`src/rtl/rr_mux16_arbiter_pkg.sv`:
```
// Shared constants, state encoding and helpers for the 16-lane round-robin arbiter.
package rr_mux16_arbiter_pkg;

    localparam int unsigned NUM_REQ = 16;
    localparam int unsigned SEL_W   = 4;

    typedef enum logic {
        StIdle = 1'b0,
        StBusy = 1'b1
    } state_e;

    function automatic logic [NUM_REQ-1:0] sel_onehot(input logic [SEL_W-1:0] sel);
        sel_onehot = NUM_REQ'(1) << sel;
    endfunction

endpackage

```
`src/rtl/mux16x1N.sv`:
```
// Plain 16:1 mux of N-bit lanes; lane i lives at din[i*N +: N].
module mux16x1N
    import rr_mux16_arbiter_pkg::*;
#(
    parameter int unsigned N = 8
) (
    input  logic [SEL_W-1:0]     sel,
    input  logic [NUM_REQ*N-1:0] din,
    output logic [N-1:0]         dout
);

    always_comb begin
        dout = din[32'(sel) * N +: N];
    end

endmodule

```
`src/rtl/rr_mux16_arbiter.sv`:
```
// Round-robin arbiter steering a shared 16:1 lane mux into a registered
// valid/ready output stage, with a combinational one-hot ack to the winner.
module rr_mux16_arbiter
    import rr_mux16_arbiter_pkg::*;
#(
    parameter int unsigned N = 8
) (
    input  logic                 clk,
    input  logic                 rst,
    input  logic [NUM_REQ-1:0]   req,
    input  logic [NUM_REQ*N-1:0] din,
    input  logic                 out_ready,
    output logic                 out_valid,
    output logic [N-1:0]         out_data,
    output logic [SEL_W-1:0]     out_sel,
    output logic [NUM_REQ-1:0]   ack
);

    state_e            state_q, state_d;
    logic [SEL_W-1:0]  ptr_q, ptr_d;
    logic [SEL_W-1:0]  sel_q, sel_d;
    logic [N-1:0]      data_q, data_d;

    logic              handshake;
    logic [SEL_W-1:0]  base;
    logic [NUM_REQ-1:0] eligible;
    logic [SEL_W-1:0]  win_idx;
    logic [N-1:0]      win_data;

    // First set bit of vec scanning upward from base, wrapping 15 -> 0.
    function automatic logic [SEL_W-1:0] rr_pick(input logic [NUM_REQ-1:0] vec,
                                                 input logic [SEL_W-1:0]   start);
        logic [SEL_W-1:0] idx;
        logic             found;
        rr_pick = start;
        found   = 1'b0;
        for (int i = 0; i < NUM_REQ; i++) begin
            idx = start + SEL_W'(i);
            if (!found && vec[idx]) begin
                rr_pick = idx;
                found   = 1'b1;
            end
        end
    endfunction

    always_comb begin
        handshake = (state_q == StBusy) && out_ready;
        base      = handshake ? sel_q + SEL_W'(1) : ptr_q;
        // The current winner still holds req during its ack cycle; mask it out.
        eligible  = handshake ? (req & ~sel_onehot(sel_q)) : req;
        win_idx   = rr_pick(eligible, base);
    end

    mux16x1N #(
        .N(N)
    ) u_mux (
        .sel (win_idx),
        .din (din),
        .dout(win_data)
    );

    always_comb begin
        state_d = state_q;
        ptr_d   = ptr_q;
        sel_d   = sel_q;
        data_d  = data_q;
        unique case (state_q)
            StIdle: begin
                if (|eligible) begin
                    state_d = StBusy;
                    sel_d   = win_idx;
                    data_d  = win_data;
                end
            end
            StBusy: begin
                if (out_ready) begin
                    ptr_d = sel_q + SEL_W'(1);
                    if (|eligible) begin
                        sel_d  = win_idx;
                        data_d = win_data;
                    end else begin
                        state_d = StIdle;
                    end
                end
            end
            default: state_d = StIdle;
        endcase
    end

    always_ff @(posedge clk) begin
        if (rst) begin
            state_q <= StIdle;
            ptr_q   <= '0;
            sel_q   <= '0;
            data_q  <= '0;
        end else begin
            state_q <= state_d;
            ptr_q   <= ptr_d;
            sel_q   <= sel_d;
            data_q  <= data_d;
        end
    end

    always_comb begin
        out_valid = (state_q == StBusy);
        out_data  = data_q;
        out_sel   = sel_q;
        ack       = (out_valid && out_ready) ? sel_onehot(sel_q) : '0;
    end

endmodule
```
`config.mk`:
```
export PLATFORM = ihp-sg13g2
export DESIGN_NAME = rr_mux16_arbiter
export DESIGN_NICKNAME = d
export VERILOG_FILES = /design/src/rtl/rr_mux16_arbiter_pkg.sv /design/src/rtl/mux16x1N.sv /design/src/rtl/rr_mux16_arbiter.sv
export SDC_FILE = /design/constraint.sdc
export NUM_CORES = 1
export LEC_CHECK = 0
export ABC_AREA = 1
export BUFFER_PORTS_ARGS = -buffer_cell sg13g2_buf_2
export CAP_MARGIN = 20
export CORE_UTILIZATION = 40
export DETAILED_ROUTE_END_ITERATION = 8
export PLACE_DENSITY_LB_ADDON = 0.05
export SLEW_MARGIN = 30
export SYNTH_ARGS = -nofsm -noshare
export SYNTH_HDL_FRONTEND = slang
export SYNTH_SLANG_ARGS = --single-unit
```
`constraint.sdc`:
```
create_clock -name clk -period 3.95 [get_ports clk]
set_input_delay 0.1975 -clock clk [delete_from_list [all_inputs] [get_ports clk]]
set_output_delay 0.1975 -clock clk [all_outputs]
set_load 0.02 [all_outputs]
```
==> results of run 1 <==
where the power goes:
| part | switching (W) | internal (W) | total (W) |
|---|---|---|---|
| sequential | 0.0000262 | 0.000307 | 0.000333 |
| clock | 0.0000533 | 0.0000955 | 0.000149 |
| combinational | 0.000833 | 0.000562 | 0.00139 |
| total | 0.000912 | 0.000964 | 0.00188 |
repair_timing:
item	CTS	global route
gates resized for setup	0	17
setup buffers	0	23
hold buffers	0	0
endpoints found under the setup margin	0	8
synth_stat cells, drive strengths merged:
master / number
a21oi: 79
a22oi: 2
and3: 2
buf: 41
dfrbpq: 17
inv: 65
mux2: 1
nand2: 257
nand2b: 21
nand3: 121
nand3b: 7
nand4: 1
nor2: 67
nor2b: 94
nor3: 10
nor4: 2
o21ai: 20
tiehi: 1
xnor2: 11
worst max path at each step:
stage,to,cells past startpoint
6_report,out_data[1],36
5_1_grt,out_data[1],35
3_3_place_gp,out_data[4],37
4_1_cts,out_data[1],37
2_1_floorplan,out_data[3],32
3_5_place_dp,out_data[1],37
final cells by class:
cell class	count	area [µm²]
Multi-Input combinational cell	695	6035
Sequential cell	17	836.4
Timing Repair Buffer	268	2388
Clock buffer	5	117.9
Fill cell	1342	9159
Inverter	65	397.4
Clock inverter	3	16.33
Tie cell	17	123.4
registers in the layout (all words and copies together) (netlist names):
signal / cells
out_valid: 1
ptr_q: 4
out_sel: 4
out_data: 8
routing by layer:
metal	part of all wire (%)	vias to the layer above	GRT usage [%]
Metal1	-	3116	-
Metal2	52	2466	23.25
Metal3	46	89	15.84
Metal4	2.1	0	0
Metal5	0	-	0
cell families after synthesis:
logic type,after synthesis
mux,1
simple gates,582
compound gates,101
other cells,1
flops,17
xor+xnor,11
buf+inv,106
critical path, delay by kind of cell, from the launching register on:
kind                      cells  cell delay [ns]
buffers and inverters         7             0.72
and+or+nand+nor              28             2.43
DFF                           1             0.21
xor gates and xnor gates      1             0.13
through the flow:
stage | utilization, % | area (µm²) | total power [W] | worst slack [ns] | hold WS (ns)
3_5_place_dp | 50.01 | 9538 | 0.001695 | 0.1185 | 0.3622
3_3_place_gp | 49.97 | 9531 | 0.001695 | 0.2754 | 0.3632
5_1_grt | 51.98 | 9914 | 0.002066 | 0.0004423 | 0.2722
6_report | 51.98 | 9914 | 0.001877 | 0.3585 | 0.2585
4_1_cts | 50.71 | 9673 | 0.001851 | 0.1028 | 0.2559
2_1_floorplan | - | 8034 | 0.001454 | 0.8127 | 0.3471
==> summary.md, run 1 <==
| Metric | Value |
|---|---|
| Die Y-Extent | 175.7 µm |
| Post-synthesis sequential area ratio | 10.52% |
| Crit share post-route | 90.92% |
| Worst Max-Slew Pin Slew | 0.2854 ns |
| Mapped Cells | 819 |
| Reg clk slew, reported paths | 0.03 ns |
| CTS tree | done |
| Crit-path max FO | 8 |
| # setup viols final | 0 |
| Post-synthesis mux area share | 0.2291% |
| Drt first pass iters | 5 |
| Most common cell after layout, fill and taps aside | nand2_1 |
| Initial antenna violation count | 0 |
| Outcome | completed |
| Crit path kind | register to register |
| Ys Warns | 1 |
| Cell Area, Synth | 7918 µm² |
| DR iter-0 viols | 321 |
| Most common cell on crit path | nand2_1 |
| Reg-to-reg startpoint | out_valid |
| Wl on Metal2 | 11.92 mm |
| Synth-to-layout area growth | 25.21% |
| Wire length on Metal4 | 468 µm |
| CTS buffer count | 5 |
| Nets | 1,216 |
| Post-detail-place hpwl | 19.56 mm |
| IO Count | 176 |
| Reg-to-Reg End | out_data[1] |
| Vias per Instance | 5.300 |
| Commonest non-fill, non-tap cells in the layout | nand2_1 (232), buf_2 (196), nand3_1 (121) |
| Critical Path Max Stage Delay | 0.21 ns |
| Remaining global-route overflow | 0 |
| Count of cell types in the netlist | 31 |
| Power per Cell Area | 189.4 nW/µm² |
| Share of the synthesized area in the top cell type | 21.36% |
| Non-filler instance count after layout | 1,070 |
| Port Buffers | 175 |
| Max-fanout violation count | 0 |
| Minimum clock period after layout | 3.592 ns |
| Vias | 5,671 |
| Max-Cap Viols | 0 |
| Placer Congestion | 0.5896 |
| Hold Path Class | input pin to register |
| Crit path required time | 3.98 ns |
| Cell taking the most area after synthesis | nand2_1 |
| Slowest CP cell | dfrbpq_2 |
| First-pass GRT wire length | 34.74 mm |
| Initial cell density of the core | 41.51% |
| Die footprint | 30,870 µm² |
| Pleak | 591.9 nW |
| Well tap count | 0 |
| Compound-Gate Fraction of Synth Area | 11.89% |
| Clock Sinks | 17 |
| # diodes | 0 |
| Share of cells above drive strength 1 | 24.95% |
| Setup TNS | 0 ns |
| Hold wc startpoint | rst |
| Routed wl Metal3 | 10.39 mm |
| Simple-gate portion of the synthesized area | 61.62% |
| RSZ-0062 raised after global routing | no |
| VDD IR max | 7.278 mV |
| Hold path cells | 2 |
| Hold endpoint | out_data[0] |
| All-Layer GR Usage | 9.579% |
| Core area | 19,070 µm² |
| H-tree levels | 2 |
| Placed Cells | 1,039 |
| Xor/xnor share of the synthesized area | 2.017% |
| Clock Latency Late Sink | 0.14 ns |
| Worst Path Arrival | 3.62 ns |
| Mean Syn Cell Area | 9.668 µm² |
| Final hold viol count | 0 |
| WL final | 22.78 mm |
| Final Max Slew Viols | 0 |
| Vias in the first global route | 5,826 |
| Num rows | 36 |
| Startpoint Class | register |
| Die W | 175.7 µm |
| DRC viols | 0 |
| Crit end category | register |
| Max clock buf depth | 2 |
| Setup skew after layout | 0.003157 ns |
| R2r setup slk | 0.36 ns |
| Final antenna-violating net count | 0 |
| Fmax | 278.4 MHz |
| Main combinational cell family by area after synthesis | simple AND/OR/NAND/NOR gates |
| Max-slew headroom | 88.62% |
| Wire length per cell | 21.29 µm |
| Root buffer cell | buf_8 |
| Crit path from | out_valid |
| Pin count of the biggest net entering global routing | 9 |
| Synthesized flop and latch total | 17 |
| Reg2reg path depth | 36 |
| Synth area leaders | nand2_1 (21%), nand3_1 (14%), dfrbpq_1 (11%) |
Note: power is estimated with default switching activity, not from simulation.
==> run 2: changes to the inputs <==
--- a/config.mk
+++ b/config.mk
@@ -10,7 +10,7 @@
 export CAP_MARGIN = 20
 export CORE_UTILIZATION = 40
 export DETAILED_ROUTE_END_ITERATION = 8
-export PLACE_DENSITY_LB_ADDON = 0.05
+export PLACE_DENSITY_LB_ADDON = 0.1
 export SLEW_MARGIN = 30
 export SYNTH_ARGS = -nofsm -noshare
 export SYNTH_HDL_FRONTEND = slang
==> summary.md, run 2 (synthesis gave the netlist of run 1 again) <==
| Metric | Value |
|---|---|
| Synth-to-layout area growth | 24.89% |
| VDD IR max | 5.735 mV (-21%) |
| Vias per Instance | 5.392 (+1.7%) |
| First-pass GRT wire length | 35.39 mm (+1.9%) |
| Max reg flops | 8 (unchanged) |
| Crit-path max FO | 7 (-1) |
| Final hold viol count | 0 (unchanged) |
| Worst Path Arrival | 3.65 ns (+0.03 ns) |
| Crit end category | register |
| Final Max Slew Viols | 0 (unchanged) |
| Worst Max-Slew Pin Slew | 0.4253 ns (+0.1398 ns) |
| Max clock buf depth | 2 (unchanged) |
| CTS tree | done |
| Final antenna-violating net count | 0 (unchanged) |
| Hold WS | 0.2682 ns (+0.009671 ns) |
| Reg-to-Reg End | out_data[2] |
| Die W | 175.7 µm (unchanged) |
| H-tree levels | 2 (unchanged) |
| Max-slew headroom | 83.04% (-5.6 points) |
| Post-detail-place hpwl | 20.07 mm (+2.6%) |
| Outcome | completed |
| Fmax | 276.3 MHz (-0.77%) |
| Die Y-Extent | 175.7 µm (unchanged) |
| Reg2reg path depth | 35 (-2.8%) |
| Setup skew after layout | 0.003417 ns (+0.0002603 ns) |
| Drt first pass iters | 4 (-1) |
| Post-route cell area | 9888 µm² (-0.26%) |
| # diodes | 0 (unchanged) |
| Remaining global-route overflow | 0 (unchanged) |
| Commonest non-fill, non-tap cells in the layout | nand2_1 (231), buf_2 (190), nand3_1 (121) |
| Well tap count | 0 (unchanged) |
| Hold Path Class | input pin to register |
| Pleak | 607.4 nW (+2.6%) |
| Startpoint Class | register |
| DR iter-0 viols | 320 (-0.31%) |
| Initial cell density of the core | 41.51% (unchanged) |
| All-Layer GR Usage | 9.841% (+0.26 points) |
| Vias | 5,769 (+1.7%) |
| DRC viols | 0 (unchanged) |
| Wire length per cell | 21.82 µm (+2.5%) |
| Die footprint | 30,870 µm² (unchanged) |
| R2r setup slk | 0.33 ns (-0.03 ns) |
| Hold endpoint | out_valid |
| Nets | 1,216 (unchanged) |
| Placed Area | 9426 µm² (-1.2%) |
| Placer Congestion | 0.6095 (+3.4%) |
| Clock Sinks | 17 (unchanged) |
| Reg clk slew, reported paths | 0.03 ns (about the same) |
| Core area | 19,070 µm² (unchanged) |
| Port Buffers | 175 (unchanged) |
| Most common cell on crit path | nand2_1 |
| Crit path required time | 3.98 ns (about the same) |
| Crit share post-route | 91.63% (+0.71 points) |
| Minimum clock period after layout | 3.619 ns (+0.02786 ns) |
| Initial antenna violation count | 0 (unchanged) |
| Reg-to-reg startpoint | out_sel[1] |
| Crit path kind | register to register |
| Max-Cap Viols | 0 (unchanged) |
| Share of cells above drive strength 1 | 24.49% (-0.47 points) |
| Critical Path Max Stage Delay | 0.21 ns (about the same) |
| Clock Latency Late Sink | 0.14 ns (about the same) |
| WL final | 23.35 mm (+2.5%) |
| CTS buffer count | 5 (unchanged) |
| Most common cell after layout, fill and taps aside | nand2_1 |
| Max-fanout violation count | 0 (unchanged) |
| Vias in the first global route | 5,794 (-0.55%) |
| Num rows | 36 (unchanged) |
| Hold path cells | 2 (unchanged) |
| # setup viols final | 0 (unchanged) |
| Slowest CP cell | dfrbpq_1 |
| IO Count | 176 (unchanged) |
| Hold_buf cts | 0 (unchanged) |
| Hold wc startpoint | rst |
| Root buffer cell | buf_8 |
| Pin count of the biggest net entering global routing | 9 (unchanged) |
| Power per Cell Area | 188.6 nW/µm² (-0.39%) |
==> run 2: routing by layer <==
metal   global-route usage [%]  wire [µm]
Metal5                       0          0
Metal3                   17.55      11650
Metal4                       0        658
Metal2                   22.23      11040
==> run 2: stage by stage <==
step / TNS (ns) / setup WS [ns] / power, W / utilization, % / std cells
after floorplan: 0 / 0.8127 / 0.001454 / - / 835
after global placement: 0 / 0.2246 / 0.001654 / 49.42 / 1031
after detailed placement: 0 / 0.2014 / 0.001649 / 49.42 / 1031
after CTS: 0 / 0.2024 / 0.001804 / 50.12 / 1039
after global routing: -0.2156 / -0.04908 / 0.002057 / 51.85 / 1070
final: 0 / 0.3306 / 0.001865 / 51.85 / 1070
==> run 2: how the worst max path moves through the flow <==
stage | start | endpoint | slack (ns) | cells past startpoint
6_report | out_sel[1] | out_data[2] | 0.33 | 35
5_1_grt | out_sel[1] | out_data[7] | -0.05 | 34
4_1_cts | out_valid | out_data[7] | 0.20 | 33
3_5_place_dp | out_ready | out_data[1] | 0.20 | 34
3_3_place_gp | out_ready | out_data[1] | 0.22 | 34
2_1_floorplan | out_sel[0] | out_data[3] | 0.81 | 32
==> run 2: repair_timing <==
item / in CTS / in global routing
resized for setup: 0 / 22
setup buffers: 0 / 32
endpoints found under the setup margin: 0 / 8
==> run 2: worst max-delay path: cells and delay by family, from the launching register on <==
| kind | cells | cell delay, ns |
|---|---|---|
| buffers and inverters | 5 | 0.66 |
| flip-flops | 1 | 0.21 |
| AO/OA/AOI/OAI | 3 | 0.18 |
| AND/OR/NAND/NOR | 27 | 2.44 |
==> run 2: layout make-up <==
type | count | area, µm²
Multi-Input combinational cell | 695 | 6033
Sequential cell | 17 | 836.4
Clock inverter | 3 | 16.33
Clock buffer | 5 | 117.9
Tie cell | 17 | 123.4
Timing Repair Buffer | 268 | 2368
Inverter | 65 | 393.7
Fill cell | 1276 | 9184
==> run 2: power by group <==
| part | internal (W) | total (W) | switching (W) |
|---|---|---|---|
| Clock | 0.0000955 | 0.000149 | 0.0000532 |
| Sequential | 0.000307 | 0.000331 | 0.0000240 |
| Combinational | 0.000546 | 0.00138 | 0.000838 |
| Total | 0.000949 | 0.00187 | 0.000916 |
==> run 3: changes to the inputs <==
--- a/config.mk
+++ b/config.mk
@@ -8,6 +8,7 @@
 export ABC_AREA = 1
 export BUFFER_PORTS_ARGS = -buffer_cell sg13g2_buf_2
 export CAP_MARGIN = 20
+export CORE_ASPECT_RATIO = 0.8
 export CORE_UTILIZATION = 40
 export DETAILED_ROUTE_END_ITERATION = 8
 export PLACE_DENSITY_LB_ADDON = 0.1
==> summary.md, run 3 (synthesis gave the netlist of run 1 again) <==
| Metric | Value |
|---|---|
| # diodes | 0 (unchanged) |
| R2r setup slk | 0.33 ns (about the same) |
| Pleak | 606.0 nW (-0.23%) |
| Hold_buf cts | 0 (unchanged) |
| Crit end category | register |
| Remaining global-route overflow | 0 (unchanged) |
| All-Layer GR Usage | 9.792% (-0.049 points) |
| Critical Path Max Stage Delay | 0.23 ns (+0.02 ns) |
| Core area | 18,990 µm² (-0.46%) |
| Hold Path Class | input pin to register |
| CTS buffer count | 5 (unchanged) |
| Minimum clock period after layout | 3.615 ns (-0.004273 ns) |
| Final Max Slew Viols | 0 (unchanged) |
| Final hold viol count | 0 (unchanged) |
| Die Y-Extent | 160.8 µm (-8.5%) |
| Final antenna-violating net count | 0 (unchanged) |
| Fmax | 276.6 MHz (+0.12%) |
| Placed Cells | 1,041 (+0.97%) |
| First-pass GRT wire length | 36.11 mm (+2.0%) |
| Worst Path Arrival | 3.63 ns (-0.02 ns) |
| Max clock buf depth | 2 (unchanged) |
| Drt first pass iters | 4 (unchanged) |
| Nets | 1,211 (-0.41%) |
| Clock Latency Late Sink | 0.14 ns (about the same) |
| Post-detail-place hpwl | 20.37 mm (+1.5%) |
| # setup viols final | 0 (unchanged) |
| Well tap count | 0 (unchanged) |
| Synth-to-layout area growth | 23.92% |
| Vias | 5,741 (-0.49%) |
| IO Count | 176 (unchanged) |
| Vias in the first global route | 5,960 (+2.9%) |
| Pin count of the biggest net entering global routing | 9 (unchanged) |
| Multi-input gate area | 6020 µm² (-0.21%) |
| Crit-path max FO | 8 (+1) |
| H-tree levels | 2 (unchanged) |
| Initial antenna violation count | 0 (unchanged) |
| Hold wc startpoint | rst |
| Most common cell after layout, fill and taps aside | nand2_1 |
| Commonest non-fill, non-tap cells in the layout | nand2_1 (231), buf_2 (185), nand3_1 (121) |
| Setup skew after layout | 0.001842 ns (-0.001575 ns) |
| Final Util | 51.68% (-0.16 points) |
| Non-filler instance count after layout | 1,065 (-0.47%) |
| WL final | 23.17 mm (-0.79%) |
| Slowest CP cell | dfrbpq_1 |
| Die W | 192.3 µm (+9.5%) |
| Initial cell density of the core | 41.70% (+0.19 points) |
| Port Buffers | 175 (unchanged) |
| Outcome | completed |
| Clock Sinks | 17 (unchanged) |
| Hold endpoint | out_data[0] |
| Crit share post-route | 91.52% (-0.11 points) |
| Reg2reg path depth | 35 (unchanged) |
| Vias per Instance | 5.391 (about the same) |
| Max-Cap Viols | 0 (unchanged) |
| Max-fanout violation count | 0 (unchanged) |
| Die footprint | 30,930 µm² (+0.20%) |
| Reg clk slew, reported paths | 0.02 ns (about the same) |
| Power per Cell Area | 190.7 nW/µm² (+1.1%) |
| CTS tree | done |
| Max-slew headroom | 86.68% (+3.6 points) |
| Filler cells | 1,261 (-1.2%) |
| Num rows | 32 (-11%) |
| Reg-to-Reg End | out_data[6] |
| Max reg flops | 8 (unchanged) |
| Crit path kind | register to register |
| Worst Max-Slew Pin Slew | 0.3341 ns (-0.09119 ns) |
| Root buffer cell | buf_8 |
| Sequential Area | 832.8 µm² (-0.43%) |
| Hold path cells | 2 (unchanged) |
| DR iter-0 viols | 336 (+5.0%) |
| DRC viols | 0 (unchanged) |
| Wire length per cell | 21.75 µm (-0.33%) |
| VDD IR max | 7.750 mV (+35%) |
| Overall Power | 0.001871 W (+0.33%) |
| Placer Congestion | 0.5839 (-4.2%) |
| Crit path required time | 3.96 ns (-0.02 ns) |
| Startpoint Class | register |
| Reg-to-reg startpoint | out_sel[0] |
| Share of cells above drive strength 1 | 23.57% (-0.92 points) |
-- run 3: changes by cell type in the layout (fill, tap and decap cells not counted), sizes merged --
cell	change
buf	-5
-- run 3: how the worst max path moves through the flow --
stage / from / to / slack, ns / cells past startpoint
floorplan: out_sel[0] / out_data[3] / 0.81 / 32
global placement: out_ready / out_data[2] / 0.22 / 33
detailed placement: out_ready / out_data[2] / 0.20 / 33
CTS: out_valid / out_data[2] / 0.21 / 32
global route: out_valid / out_data[0] / -0.02 / 37
finish: out_sel[0] / out_data[6] / 0.33 / 35
-- run 3: per-stage QoR --
step | instance area, µm² | TNS, ns | hold WS (ns) | setup slack, ns
final | 9812 | 0 | 0.2511 | 0.3349
after global routing | 9812 | -0.02352 | 0.2627 | -0.01619
after CTS | 9634 | 0 | 0.2526 | 0.2100
after detailed placement | 9500 | 0 | 0.3619 | 0.1959
after global placement | 9500 | 0 | 0.3555 | 0.2242
after floorplan | 8034 | 0 | 0.3471 | 0.8127
-- run 3: final cells by class --
| cell class | count | share of cell area, % |
|---|---|---|
| Multi-Input combinational cell | 695 | 61.35 |
| Timing Repair Buffer | 263 | 23.52 |
| Sequential cell | 17 | 8.487 |
| Inverter | 65 | 4.013 |
| Tie cell | 17 | 1.257 |
| Clock buffer | 5 | 1.202 |
| Clock inverter | 3 | 0.1664 |
-- run 3: timing repair --
action | in CTS | in global routing
setup buffers | 0 | 16
endpoints found under the setup margin | 0 | 8
gates resized for setup | 0 | 7
-- run 3: power breakdown --
part,switching [W],internal (W),total [W]
Clock,0.0000478,0.0000953,0.000144
Combinational,0.000848,0.000548,0.00140
Sequential,0.0000245,0.000306,0.000331
Total,0.000921,0.000950,0.00187
-- run 3: layer usage --
layer / track usage [%] / routed length (µm) / vias to the layer above
Metal1: - / - / 3102
Metal2: 21.05 / 10920 / 2573
Metal4: 0 / 443 / 0
Metal5: 0 / 0 / -
Metal3: 18.25 / 11800 / 66
-- run 3: worst max-delay path: cells and delay by family, from the launching register on --
family | cells | cell delay, ns
DFF | 1 | 0.23
and+or+nand+nor | 26 | 2.33
xor gates and xnor gates | 1 | 0.11
AOI/OAI and AO/OA | 2 | 0.15
buffers and inverters | 6 | 0.66
